### config.mk
export PLATFORM = ihp-sg13g2
export DESIGN_NAME = control_sequencer
export DESIGN_NICKNAME = d
export VERILOG_FILES = /design/src/rtl/ctrl_pkg.sv /design/src/rtl/control_sequencer_instr_decoder.sv /design/src/rtl/control_sequencer.sv
export SDC_FILE = /design/constraint.sdc
export NUM_CORES = 1
export LEC_CHECK = 0
export BUFFER_PORTS_ARGS = -buffer_cell sg13g2_buf_2
export CORE_AREA = 18 18 81 84
export DETAILED_ROUTE_END_ITERATION = 8
export DIE_AREA = 0 0 99 102
export GPL_TIMING_DRIVEN = 0
export PLACE_DENSITY_LB_ADDON = 0.25
export SLEW_MARGIN = 15
export SYNTH_ARGS = -nofsm -noshare
export SYNTH_HDL_FRONTEND = slang
export SYNTH_HIERARCHICAL = 1
export SYNTH_SLANG_ARGS = --single-unit
### constraint.sdc
create_clock -name clk -period 2.45 [get_ports clk]
set_input_delay 0.49 -clock clk [delete_from_list [all_inputs] [get_ports clk]]
set_output_delay 0.49 -clock clk [all_outputs]
set_load 0.02 [all_outputs]
### src/rtl/ctrl_pkg.sv
// ctrl_pkg: shared definitions for the 8-bit computer control sequencer.
//   - opcode values (IR[7:4])
//   - FSM state encoding
//   - A-register source select codes
//   - branch condition codes produced by the instruction decoder
package ctrl_pkg;

    localparam int OPC_W = 4;

    localparam logic [OPC_W-1:0] OP_NOP = 4'h0;
    localparam logic [OPC_W-1:0] OP_LDA = 4'h1;
    localparam logic [OPC_W-1:0] OP_ADD = 4'h2;
    localparam logic [OPC_W-1:0] OP_SUB = 4'h3;
    localparam logic [OPC_W-1:0] OP_STA = 4'h4;
    localparam logic [OPC_W-1:0] OP_LDI = 4'h5;
    localparam logic [OPC_W-1:0] OP_JMP = 4'h6;
    localparam logic [OPC_W-1:0] OP_JC  = 4'h7;
    localparam logic [OPC_W-1:0] OP_JZ  = 4'h8;
    localparam logic [OPC_W-1:0] OP_OUT = 4'hE;
    localparam logic [OPC_W-1:0] OP_HLT = 4'hF;

    typedef enum logic [2:0] {
        ST_INIT    = 3'd0,
        ST_FETCH   = 3'd1,
        ST_DECODE  = 3'd2,
        ST_OPERAND = 3'd3,
        ST_EXEC    = 3'd4,
        ST_HALT    = 3'd5
    } state_t;

    localparam logic [1:0] ASRC_MEM  = 2'd0;
    localparam logic [1:0] ASRC_ALU  = 2'd1;
    localparam logic [1:0] ASRC_OPND = 2'd2;

    typedef enum logic [1:0] {
        COND_NONE   = 2'd0,
        COND_ALWAYS = 2'd1,
        COND_CARRY  = 2'd2,
        COND_ZERO   = 2'd3
    } cond_t;

endpackage

### src/rtl/control_sequencer_instr_decoder.sv
// instr_decoder: combinational classification of an opcode.
// Ports:
//   opcode    in  4  IR[7:4]
//   is_2byte  out 1  instruction carries an operand byte
//   is_jump   out 1  JMP/JC/JZ
//   cond      out 2  branch condition (COND_NONE for non-jumps)
//   illegal   out 1  undefined opcode (0x9..0xD)
module instr_decoder
    import ctrl_pkg::*;
(
    input  logic [OPC_W-1:0] opcode,
    output logic             is_2byte,
    output logic             is_jump,
    output cond_t            cond,
    output logic             illegal
);

    // Opcode classification table
    always_comb begin
        is_2byte = 1'b0;
        is_jump  = 1'b0;
        cond     = COND_NONE;
        illegal  = 1'b0;
        case (opcode)
            OP_NOP, OP_OUT, OP_HLT: begin
                is_2byte = 1'b0;
            end
            OP_LDA, OP_ADD, OP_SUB, OP_STA, OP_LDI: begin
                is_2byte = 1'b1;
            end
            OP_JMP: begin
                is_2byte = 1'b1;
                is_jump  = 1'b1;
                cond     = COND_ALWAYS;
            end
            OP_JC: begin
                is_2byte = 1'b1;
                is_jump  = 1'b1;
                cond     = COND_CARRY;
            end
            OP_JZ: begin
                is_2byte = 1'b1;
                is_jump  = 1'b1;
                cond     = COND_ZERO;
            end
            default: begin
                illegal = 1'b1;
            end
        endcase
    end

endmodule

### src/rtl/control_sequencer.sv
// control_sequencer: fetch/decode/execute controller for the 8-bit computer.
// Owns the FSM, the opcode register, the operand register and the carry/zero flags.
// All strobes are decoded from registered state; in FETCH the go condition
// (run | step) additionally gates ir_we/pc_hold.
// Ports:
//   clk, rst            clock / asynchronous active-high reset
//   run, step           free-run level / single-instruction pulse
//   pc_addr             current PC value from the PC block
//   mem_rdata           memory read data for mem_addr
//   alu_carry, alu_zero ALU status for A op mem_rdata
//   mem_addr, mem_we    memory address / write strobe
//   ir_we, a_we, a_src  IR load, A load and A source select
//   alu_sub, out_we     ALU subtract select, output register load
//   pc_hold, pc_load    PC hold (0 = increment) / PC load (overrides hold)
//   jump_addr           PC load value
//   halted, illegal     HALT state indicator / undefined opcode pulse
module control_sequencer
    import ctrl_pkg::*;
#(
    parameter int ADDR_W          = 8,
    parameter int DATA_W          = 8,
    parameter bit HALT_ON_ILLEGAL = 1'b0
) (
    input  logic              clk,
    input  logic              rst,
    input  logic              run,
    input  logic              step,
    input  logic [ADDR_W-1:0] pc_addr,
    input  logic [DATA_W-1:0] mem_rdata,
    input  logic              alu_carry,
    input  logic              alu_zero,
    output logic [ADDR_W-1:0] mem_addr,
    output logic              mem_we,
    output logic              ir_we,
    output logic              a_we,
    output logic [1:0]        a_src,
    output logic              alu_sub,
    output logic              out_we,
    output logic              pc_hold,
    output logic              pc_load,
    output logic [ADDR_W-1:0] jump_addr,
    output logic              halted,
    output logic              illegal
);

    state_t             state_r;
    state_t             state_nxt_s;
    // Only the opcode field of the instruction byte is ever consulted.
    logic [OPC_W-1:0]   opcode_r;
    logic [ADDR_W-1:0]  operand_r;
    logic               carry_r;
    logic               zero_r;
    logic               flag_we_s;
    logic               go_s;
    logic               cond_met_s;

    logic               dec_is_2byte_s;
    logic               dec_is_jump_s;
    cond_t              dec_cond_s;
    logic               dec_illegal_s;

    instr_decoder u_dec (
        .opcode   (opcode_r),
        .is_2byte (dec_is_2byte_s),
        .is_jump  (dec_is_jump_s),
        .cond     (dec_cond_s),
        .illegal  (dec_illegal_s)
    );

    assign go_s = run | step;

    // Branch condition evaluation against the registered flags
    always_comb begin
        cond_met_s = 1'b0;
        case (dec_cond_s)
            COND_ALWAYS: cond_met_s = 1'b1;
            COND_CARRY:  cond_met_s = carry_r;
            COND_ZERO:   cond_met_s = zero_r;
            default:     cond_met_s = 1'b0;
        endcase
    end

    // Next-state and strobe decode
    always_comb begin
        state_nxt_s = state_r;
        mem_addr    = pc_addr;
        mem_we      = 1'b0;
        ir_we       = 1'b0;
        a_we        = 1'b0;
        a_src       = ASRC_MEM;
        alu_sub     = 1'b0;
        out_we      = 1'b0;
        pc_hold     = 1'b1;
        pc_load     = 1'b0;
        jump_addr   = operand_r;
        halted      = 1'b0;
        illegal     = 1'b0;
        flag_we_s   = 1'b0;
        case (state_r)
            ST_INIT: begin
                // The PC block has no reset of its own; force it to 0 here.
                pc_load     = 1'b1;
                jump_addr   = {ADDR_W{1'b0}};
                state_nxt_s = ST_FETCH;
            end
            ST_FETCH: begin
                if (go_s) begin
                    ir_we       = 1'b1;
                    pc_hold     = 1'b0;
                    state_nxt_s = ST_DECODE;
                end else begin
                    state_nxt_s = ST_FETCH;
                end
            end
            ST_DECODE: begin
                if (dec_illegal_s) begin
                    illegal = 1'b1;
                    if (HALT_ON_ILLEGAL) begin
                        state_nxt_s = ST_HALT;
                    end else begin
                        state_nxt_s = ST_FETCH;
                    end
                end else if (opcode_r == OP_HLT) begin
                    state_nxt_s = ST_HALT;
                end else if (dec_is_2byte_s) begin
                    state_nxt_s = ST_OPERAND;
                end else begin
                    out_we      = (opcode_r == OP_OUT);
                    state_nxt_s = ST_FETCH;
                end
            end
            ST_OPERAND: begin
                pc_hold     = 1'b0;
                state_nxt_s = ST_EXEC;
            end
            ST_EXEC: begin
                mem_addr    = operand_r;
                state_nxt_s = ST_FETCH;
                if (dec_is_jump_s) begin
                    pc_load = cond_met_s;
                end else begin
                    case (opcode_r)
                        OP_LDA: begin
                            a_we  = 1'b1;
                            a_src = ASRC_MEM;
                        end
                        OP_ADD: begin
                            a_we      = 1'b1;
                            a_src     = ASRC_ALU;
                            flag_we_s = 1'b1;
                        end
                        OP_SUB: begin
                            a_we      = 1'b1;
                            a_src     = ASRC_ALU;
                            alu_sub   = 1'b1;
                            flag_we_s = 1'b1;
                        end
                        OP_STA: begin
                            mem_we = 1'b1;
                        end
                        OP_LDI: begin
                            a_we  = 1'b1;
                            a_src = ASRC_OPND;
                        end
                        default: begin
                            a_we = 1'b0;
                        end
                    endcase
                end
            end
            ST_HALT: begin
                halted      = 1'b1;
                state_nxt_s = ST_HALT;
            end
            default: begin
                state_nxt_s = ST_INIT;
            end
        endcase
    end

    // FSM state register
    always_ff @(posedge clk or posedge rst) begin
        if (rst) begin
            state_r <= ST_INIT;
        end else begin
            state_r <= state_nxt_s;
        end
    end

    // Opcode, operand and flag registers
    always_ff @(posedge clk or posedge rst) begin
        if (rst) begin
            opcode_r  <= {OPC_W{1'b0}};
            operand_r <= {ADDR_W{1'b0}};
            carry_r   <= 1'b0;
            zero_r    <= 1'b0;
        end else begin
            if (ir_we) begin
                opcode_r <= mem_rdata[DATA_W-1 -: OPC_W];
            end
            if (state_r == ST_OPERAND) begin
                operand_r <= mem_rdata[ADDR_W-1:0];
            end
            if (flag_we_s) begin
                carry_r <= alu_carry;
                zero_r  <= alu_zero;
            end
        end
    end

endmodule

==> run_results.csv, run 1 <==
group,metric,value,unit
clock_tree,cts_made_buffers,5,
route,drt_iter0_markers,45,
setup_path,end_kind,"primary output",
finish,fill_cells,216,
place,io_buffers,48,
clock_tree,cts_tree,"done",
hold_path,hold_start,"carry_r",
pwr,switching_power,0.000468,W
global_routing,grt.overflow.total,0,
timing,post-route-min-period,1.88,ns
yosys,synth.cell_area,0.00191,mm2
setup_path,ff2ff_setup_slack,1.19,ns
floorplan,die_w,99,um
setup_path,cp.required,1.96,ns
clock_tree,cts_max_path_buffers,2,
pwr,swShare,33.8,%
timing,worst_pin_slew,0.284,ns
route,dr.pass1.iters,4,
finish,areaGrowthSynthToFinish,28.7,%
finish,final_common_cell,"buf_2",
clock_tree,cts_hold_buf,0,
floorplan,core.rowCount,17,
yosys,synth_warnings,4,
pwr,intPower,0.000918,W
finish,final_cell_mix,"buf_2 (54), mux2_1 (22), dfrbpq_1 (17)",
timing,setup_tns,0,ns
yosys,syn-num-nets,128,
setup_path,cp_max_fo,8,
place,place.gp.congestion,0.477,
global_routing,grt_pass1_vias,967,
yosys,ys_types,28,
floorplan,start_util,47.6,%
floorplan,fp.dieH,102,um
timing,fin_crit_sh,76.7,%
pwr,leakagePower,112,nW
timing,max_slew_margin,88.7,%
yosys,ys_ff_latch,17,
run_status,status,"completed",
clock_tree,clk_latency,0.19,ns
floorplan,die-area,0.0101,mm2
setup_path,worstReg2RegStart,"opcode_r[1]",
route,drtAntennaViolNets,0,
timing,finalSetupViolCount,0,
timing,fmax,0.532,GHz
setup_path,crit_start,"opcode_r[1]",
global_routing,grt_pass1_wl,6440,um
timing,fin_skew,0.0126,ns
yosys,avgSynthCellArea,18.0,um2
timing,rsz0062_at_grt,"no",
timing,slew_viol_final,0,
pwr,power_density,564,mW/mm2
setup_path,setup.worst_path.class,"flop to primary output",
route,drc,0,
finish,final_nets,190,
global_routing,grt_max_degree,9,
clock_tree,root_buffer,"buf_2",
route,routedWlPerCell,24.7,um
pwr,power_frac_comb,46.2,%
finish,drive_gt1_share,36.7,%
setup_path,startpoint_type,"flop",
pwr,power,0.00139,W
global_routing,grt_use_total,5.89,%
clock_tree,cts_num_sinks,17,
floorplan,nWellTaps,0,
pwr,power_frac_clock,7.8,%
setup_path,arrival,1.39,ns
hold_path,min_path_type,"flop to flop",
route,drt_wl_total,4180,um
yosys,postSynthCellCount,106,
place,dp_hpwl,3440,um
route,num_vias,929,
run,maxCapViolCount,0,
timing,fanout_violations,0,
route,viasPerCell,5.50,
pwr,ir_drop,3830,uV
clock_tree,post-cts-setup-buffers,0,
global_routing,antenna_found_initial,0,
floorplan,io_pins,49,
clock_tree,ctsHtreeMaxLevel,2,
finish,n_antenna_cell,0,
yosys,yosysSeqAreaShare,43.6,%
floorplan,design.core.area,0.00401,mm2
clock_tree,postCtsResizedCells,0,
timing,hold_viol_final,0,
pwr,sequentialPowerShare,46.0,%
clock_tree,cts.clk_slew.worst_paths,0.06,ns
-- cells in the mapped netlist --
cell / count / area (um2)
inv_1: 8 / 43.5
dfrbpq_1: 17 / 833
nand3_1: 1 / 9.07
buf_2: 1 / 9.07
nor4_2: 1 / 21.8
or3_1: 1 / 12.7
nand2_1: 7 / 50.8
nor2_1: 5 / 36.3
a21o_1: 4 / 50.8
mux2_1: 22 / 399
nor3_2: 2 / 32.7
xnor2_1: 1 / 14.5
nor4_1: 4 / 43.5
o21ai_1: 2 / 18.1
nand2_2: 2 / 21.8
and3_1: 1 / 12.7
nand4_1: 1 / 10.9
nor3_1: 2 / 18.1
or2_1: 3 / 27.2
and2_1: 1 / 9.07
nor2b_1: 8 / 72.6
buf_1: 1 / 7.26
nand2b_2: 1 / 14.5
a21oi_1: 1 / 9.07
nor2_2: 1 / 10.9
nand2b_1: 4 / 36.3
buf_16: 1 / 45.4
nand3b_1: 3 / 38.1
-- path summary, 6_finish.rpt --
check                      cells past startpoint      endpoint
hold reg to reg                                1       carry_r
hold / removal                                 1       carry_r
max in group asynchronous                      4    state_r[0]
min in group asynchronous                      2  operand_r[3]
setup reg to reg                               7        zero_r
setup / recovery                               8      a_src[1]
-- state kept, by name (all words and copies together) (netlist names) --
name / flops
operand_r: 8
zero_r: 1
state_r: 3
carry_r: 1
opcode_r: 4
-- critical path: stages (launching register included) --
cell      delay [ns]
dfrbpq_1        0.22
buf_1           0.18
nor3_2          0.09
nand2_1         0.07
nand2_1         0.08
nand2b_1        0.13
or3_1           0.18
nor4_1          0.12
buf_2           0.14
-- power by group through the flow --
| stage | clock network, W | registers [W] | logic (W) |
|---|---|---|---|
| CTS | 0.000110 | 0.000639 | 0.000647 |
| detailed placement | 0 | 0.000643 | 0.000644 |
| global route | 0.000124 | 0.000652 | 0.000698 |
| global placement | 0 | 0.000657 | 0.000589 |
| floorplan | 0 | 0.000632 | 0.000436 |
| finish | 0.000109 | 0.000637 | 0.000640 |
-- kinds of logic after synthesis --
group	synth area share, %
xor gates and xnor gates	0.760
DFF	43.6
muxes	20.9
and+or+nand+nor	25.1
buffers and inverters	5.51
AOI/OAI and AO/OA	4.09
-- stage by stage --
step           hold WS [ns]  util [%]  cells  setup slack (ns)  area (um2)
2_1_floorplan         0.297         -    106             0.936        1910
3_3_place_gp          0.314      58.5    154             0.916        2340
3_5_place_dp          0.321      59.7    161             0.818        2400
4_1_cts               0.336      61.3    169             0.588        2460
5_1_grt               0.342      61.3    169             0.418        2460
6_report              0.334      61.3    169             0.570        2460
-- cell type report --
cell class	count	area [um2]	share of cell area (%)
clock inverter	3	16.3	0.665
buffer	3	61.7	2.51
clock buffer	5	45.4	1.85
inverter	8	43.5	1.77
sequential	17	833	33.9
timing repair buffer	55	486	19.8
multi-input combinational	78	971	39.5
-- layer usage --
layer   track usage, %  up-vias  wire length, um
Metal1               -      501                -
Metal2            15.1      424             2450
Metal3            9.03        4             1720
Metal4               0        0               11
Metal5               0        -                0
Note: power is estimated with default switching activity, not from simulation.
==> inputs of run 2 (changes only) <==
--- a/config.mk
+++ b/config.mk
@@ -6,9 +6,8 @@
 export NUM_CORES = 1
 export LEC_CHECK = 0
 export BUFFER_PORTS_ARGS = -buffer_cell sg13g2_buf_2
-export CORE_AREA = 18 18 81 84
+export CORE_UTILIZATION = 44
 export DETAILED_ROUTE_END_ITERATION = 8
-export DIE_AREA = 0 0 99 102
 export GPL_TIMING_DRIVEN = 0
 export PLACE_DENSITY_LB_ADDON = 0.25
 export SLEW_MARGIN = 15
==> constraint.sdc (replaced) <==
create_clock -name clk -period 1.65 [get_ports clk]
set_input_delay 0.33 -clock clk [delete_from_list [all_inputs] [get_ports clk]]
set_output_delay 0.33 -clock clk [all_outputs]
set_load 0.02 [all_outputs]
==> run_results.csv, run 2 (same netlist as run 1, synthesis figures left out) <==
group,metric,value,unit
floorplan,nWellTaps,0,
route,drtAntennaViolNets,0,
route,wl_metal3,1830,um
timing,fin_crit_sh,97.9,%
timing,fin_skew,0.00156,ns
timing,post-route-min-period,1.62,ns
place,place.gp.congestion,0.514,
floorplan,io_pins,49,
pwr,power_frac_clock,7.4,%
floorplan,core.rowCount,17,
setup_path,worstReg2RegStart,"state_r[2]",
timing,setup_tns,0,ns
place,placed_cells,161,
pwr,sequentialPowerShare,44.3,%
timing,fanout_violations,0,
timing,finalSetupViolCount,0,
finish,n_antenna_cell,0,
global_routing,grt_pass1_vias,1010,
timing,slew_viol_final,0,
pwr,power_density,846,mW/mm2
hold_path,worstHoldEndpoint,"carry_r",
clock_tree,cts_max_path_buffers,2,
setup_path,reg2reg_to,"operand_r[7]",
floorplan,start_util,45.5,%
finish,reg_top3,"operand_r x8, opcode_r x4, state_r x3",
clock_tree,cts_num_sinks,17,
clock_tree,ctsHtreeMaxLevel,2,
timing,fmax,0.619,GHz
finish,fill_cells,232,
setup_path,ff2ff_setup_slack,0.40,ns
route,wl_metal2,2650,um
finish,regMostFlops,"operand_r",
place,io_buffers,48,
global_routing,antenna_found_initial,0,
clock_tree,root_buffer,"buf_2",
global_routing,grt.overflow.total,0,
finish,final_util,61.3,%
timing,max_slew_margin,89.9,%
finish,areaGrowthSynthToFinish,34.7,%
pwr,power_frac_comb,48.3,%
run,maxCapViolCount,0,
setup_path,startpoint_type,"flop",
route,viasPerCell,5.65,
finish,final_cell_mix,"buf_2 (54), mux2_1 (22), buf_1 (14)",
timing,rsz0062_at_grt,"yes",
finish,final_cells,177,
route,routedWlPerCell,25.8,um
finish,drive_gt1_share,40.1,%
pwr,switching_power,0.000745,W
route,drt_iter0_markers,78,
pwr,ir_drop,5190,uV
route,drt_wl_total,4560,um
finish,final_common_cell,"buf_2",
setup_path,cp_max_fo,8,
timing,worst_pin_slew,0.253,ns
pwr,swShare,34.3,%
setup_path,reg2reg_depth,6,
clock_tree,cts_made_buffers,5,
route,routed-wl-metal4,80,um
run_status,status,"completed",
place,placed_cell_area,0.00240,mm2
global_routing,grt_use_total,6.25,%
route,num_vias,1000,
clock_tree,cts.clk_slew.worst_paths,0.05,ns
floorplan,design.core.area,0.00419,mm2
setup_path,end_kind,"primary output",
hold_path,hold_start,"carry_r",
clock_tree,clk_latency,0.19,ns
finish,largest_register_ffs,8,
floorplan,die_w,101,um
place,dp_hpwl,3540,um
finish,stdcell_area,0.00257,mm2
floorplan,die-area,0.0102,mm2
hold_path,min_path_cells,1,
route,drc,0,
setup_path,arrival,1.29,ns
timing,hold_viol_final,0,
pwr,leakagePower,118,nW
global_routing,grt_pass1_wl,6960,um
setup_path,setup.worst_path.class,"flop to primary output",
floorplan,fp.dieH,101,um
pwr,power,0.00217,W
pwr,intPower,0.00143,W
route,dr.pass1.iters,4,
clock_tree,cts_tree,"done",
finish,final_nets,198,
setup_path,cp.required,1.32,ns
hold_path,min_path_type,"flop to flop",
global_routing,grt_max_degree,9,
run 2: cell types whose count changed in the layout (fill, tap and decap cells not counted):
cell	delta
buf_4	+1
nor4_2	+2
buf_8	+1
nand2_2	+1
dfrbpq_1	-4
buf_1	+6
dfrbpq_2	+4
nor4_1	-2
nand2_1	-1
run 2: how the worst max path moves through the flow:
stage,to,start,slack [ns],cells after the start
after floorplan,a_src[1],opcode_r[1],0.30,6
final,a_src[1],opcode_r[3],0.03,7
after global placement,a_src[1],opcode_r[1],0.27,7
after detailed placement,a_src[1],opcode_r[1],0.14,8
after global routing,a_src[1],opcode_r[1],-0.05,8
after CTS,mem_we,opcode_r[1],0.0002,8
run 2: power by group through the flow:
stage / Sequential [W] / Clock, W / Combinational [W]
CTS: 0.000952 / 0.000165 / 0.000977
global route: 0.000987 / 0.000181 / 0.00113
finish: 0.000964 / 0.000161 / 0.00105
detailed placement: 0.000961 / 0 / 0.000957
global placement: 0.000976 / 0 / 0.000874
floorplan: 0.000939 / 0 / 0.000648
run 2: worst max-delay path, cell delays in order, from the launching register on:
cell and delay (ns):
dfrbpq_2 0.21, buf_4 0.12, or2_1 0.12, nand2_2 0.06, nand2b_1 0.12, or3_1 0.22, nor4_2 0.13, buf_2 0.13
run 2: metrics by stage:
stage,hold WS [ns],setup slack (ns)
finish,0.325,0.0339
global route,0.310,-0.0496
CTS,0.321,0.000234
detailed placement,0.312,0.145
global placement,0.312,0.274
floorplan,0.297,0.296
run 2: layout make-up:
cell class              instances  area [um2]  area share [%]
multi-input cells              78         996            38.7
flip-flops and latches         17         840            32.7
repair buffers                 63         568            22.1
plain buffers                   3        61.7            2.40
clock buffers                   5        45.4            1.76
inverters                       8        43.5            1.69
clock inverters                 3        16.3           0.635
run 2: repair_timing:
action / CTS / global route
gates resized for setup: 4 / 8
setup endpoints to repair: 6 / 6
hold buffers: 0 / 0
setup buffers: 0 / 8
gates cloned: 0 / 0
pin swaps: 0 / 4
run 2: per-layer routing:
metal	part of all wire (%)	track usage, %
Metal2	58	17.9
Metal5	0	0
Metal3	40	8.44
Metal4	1.8	0
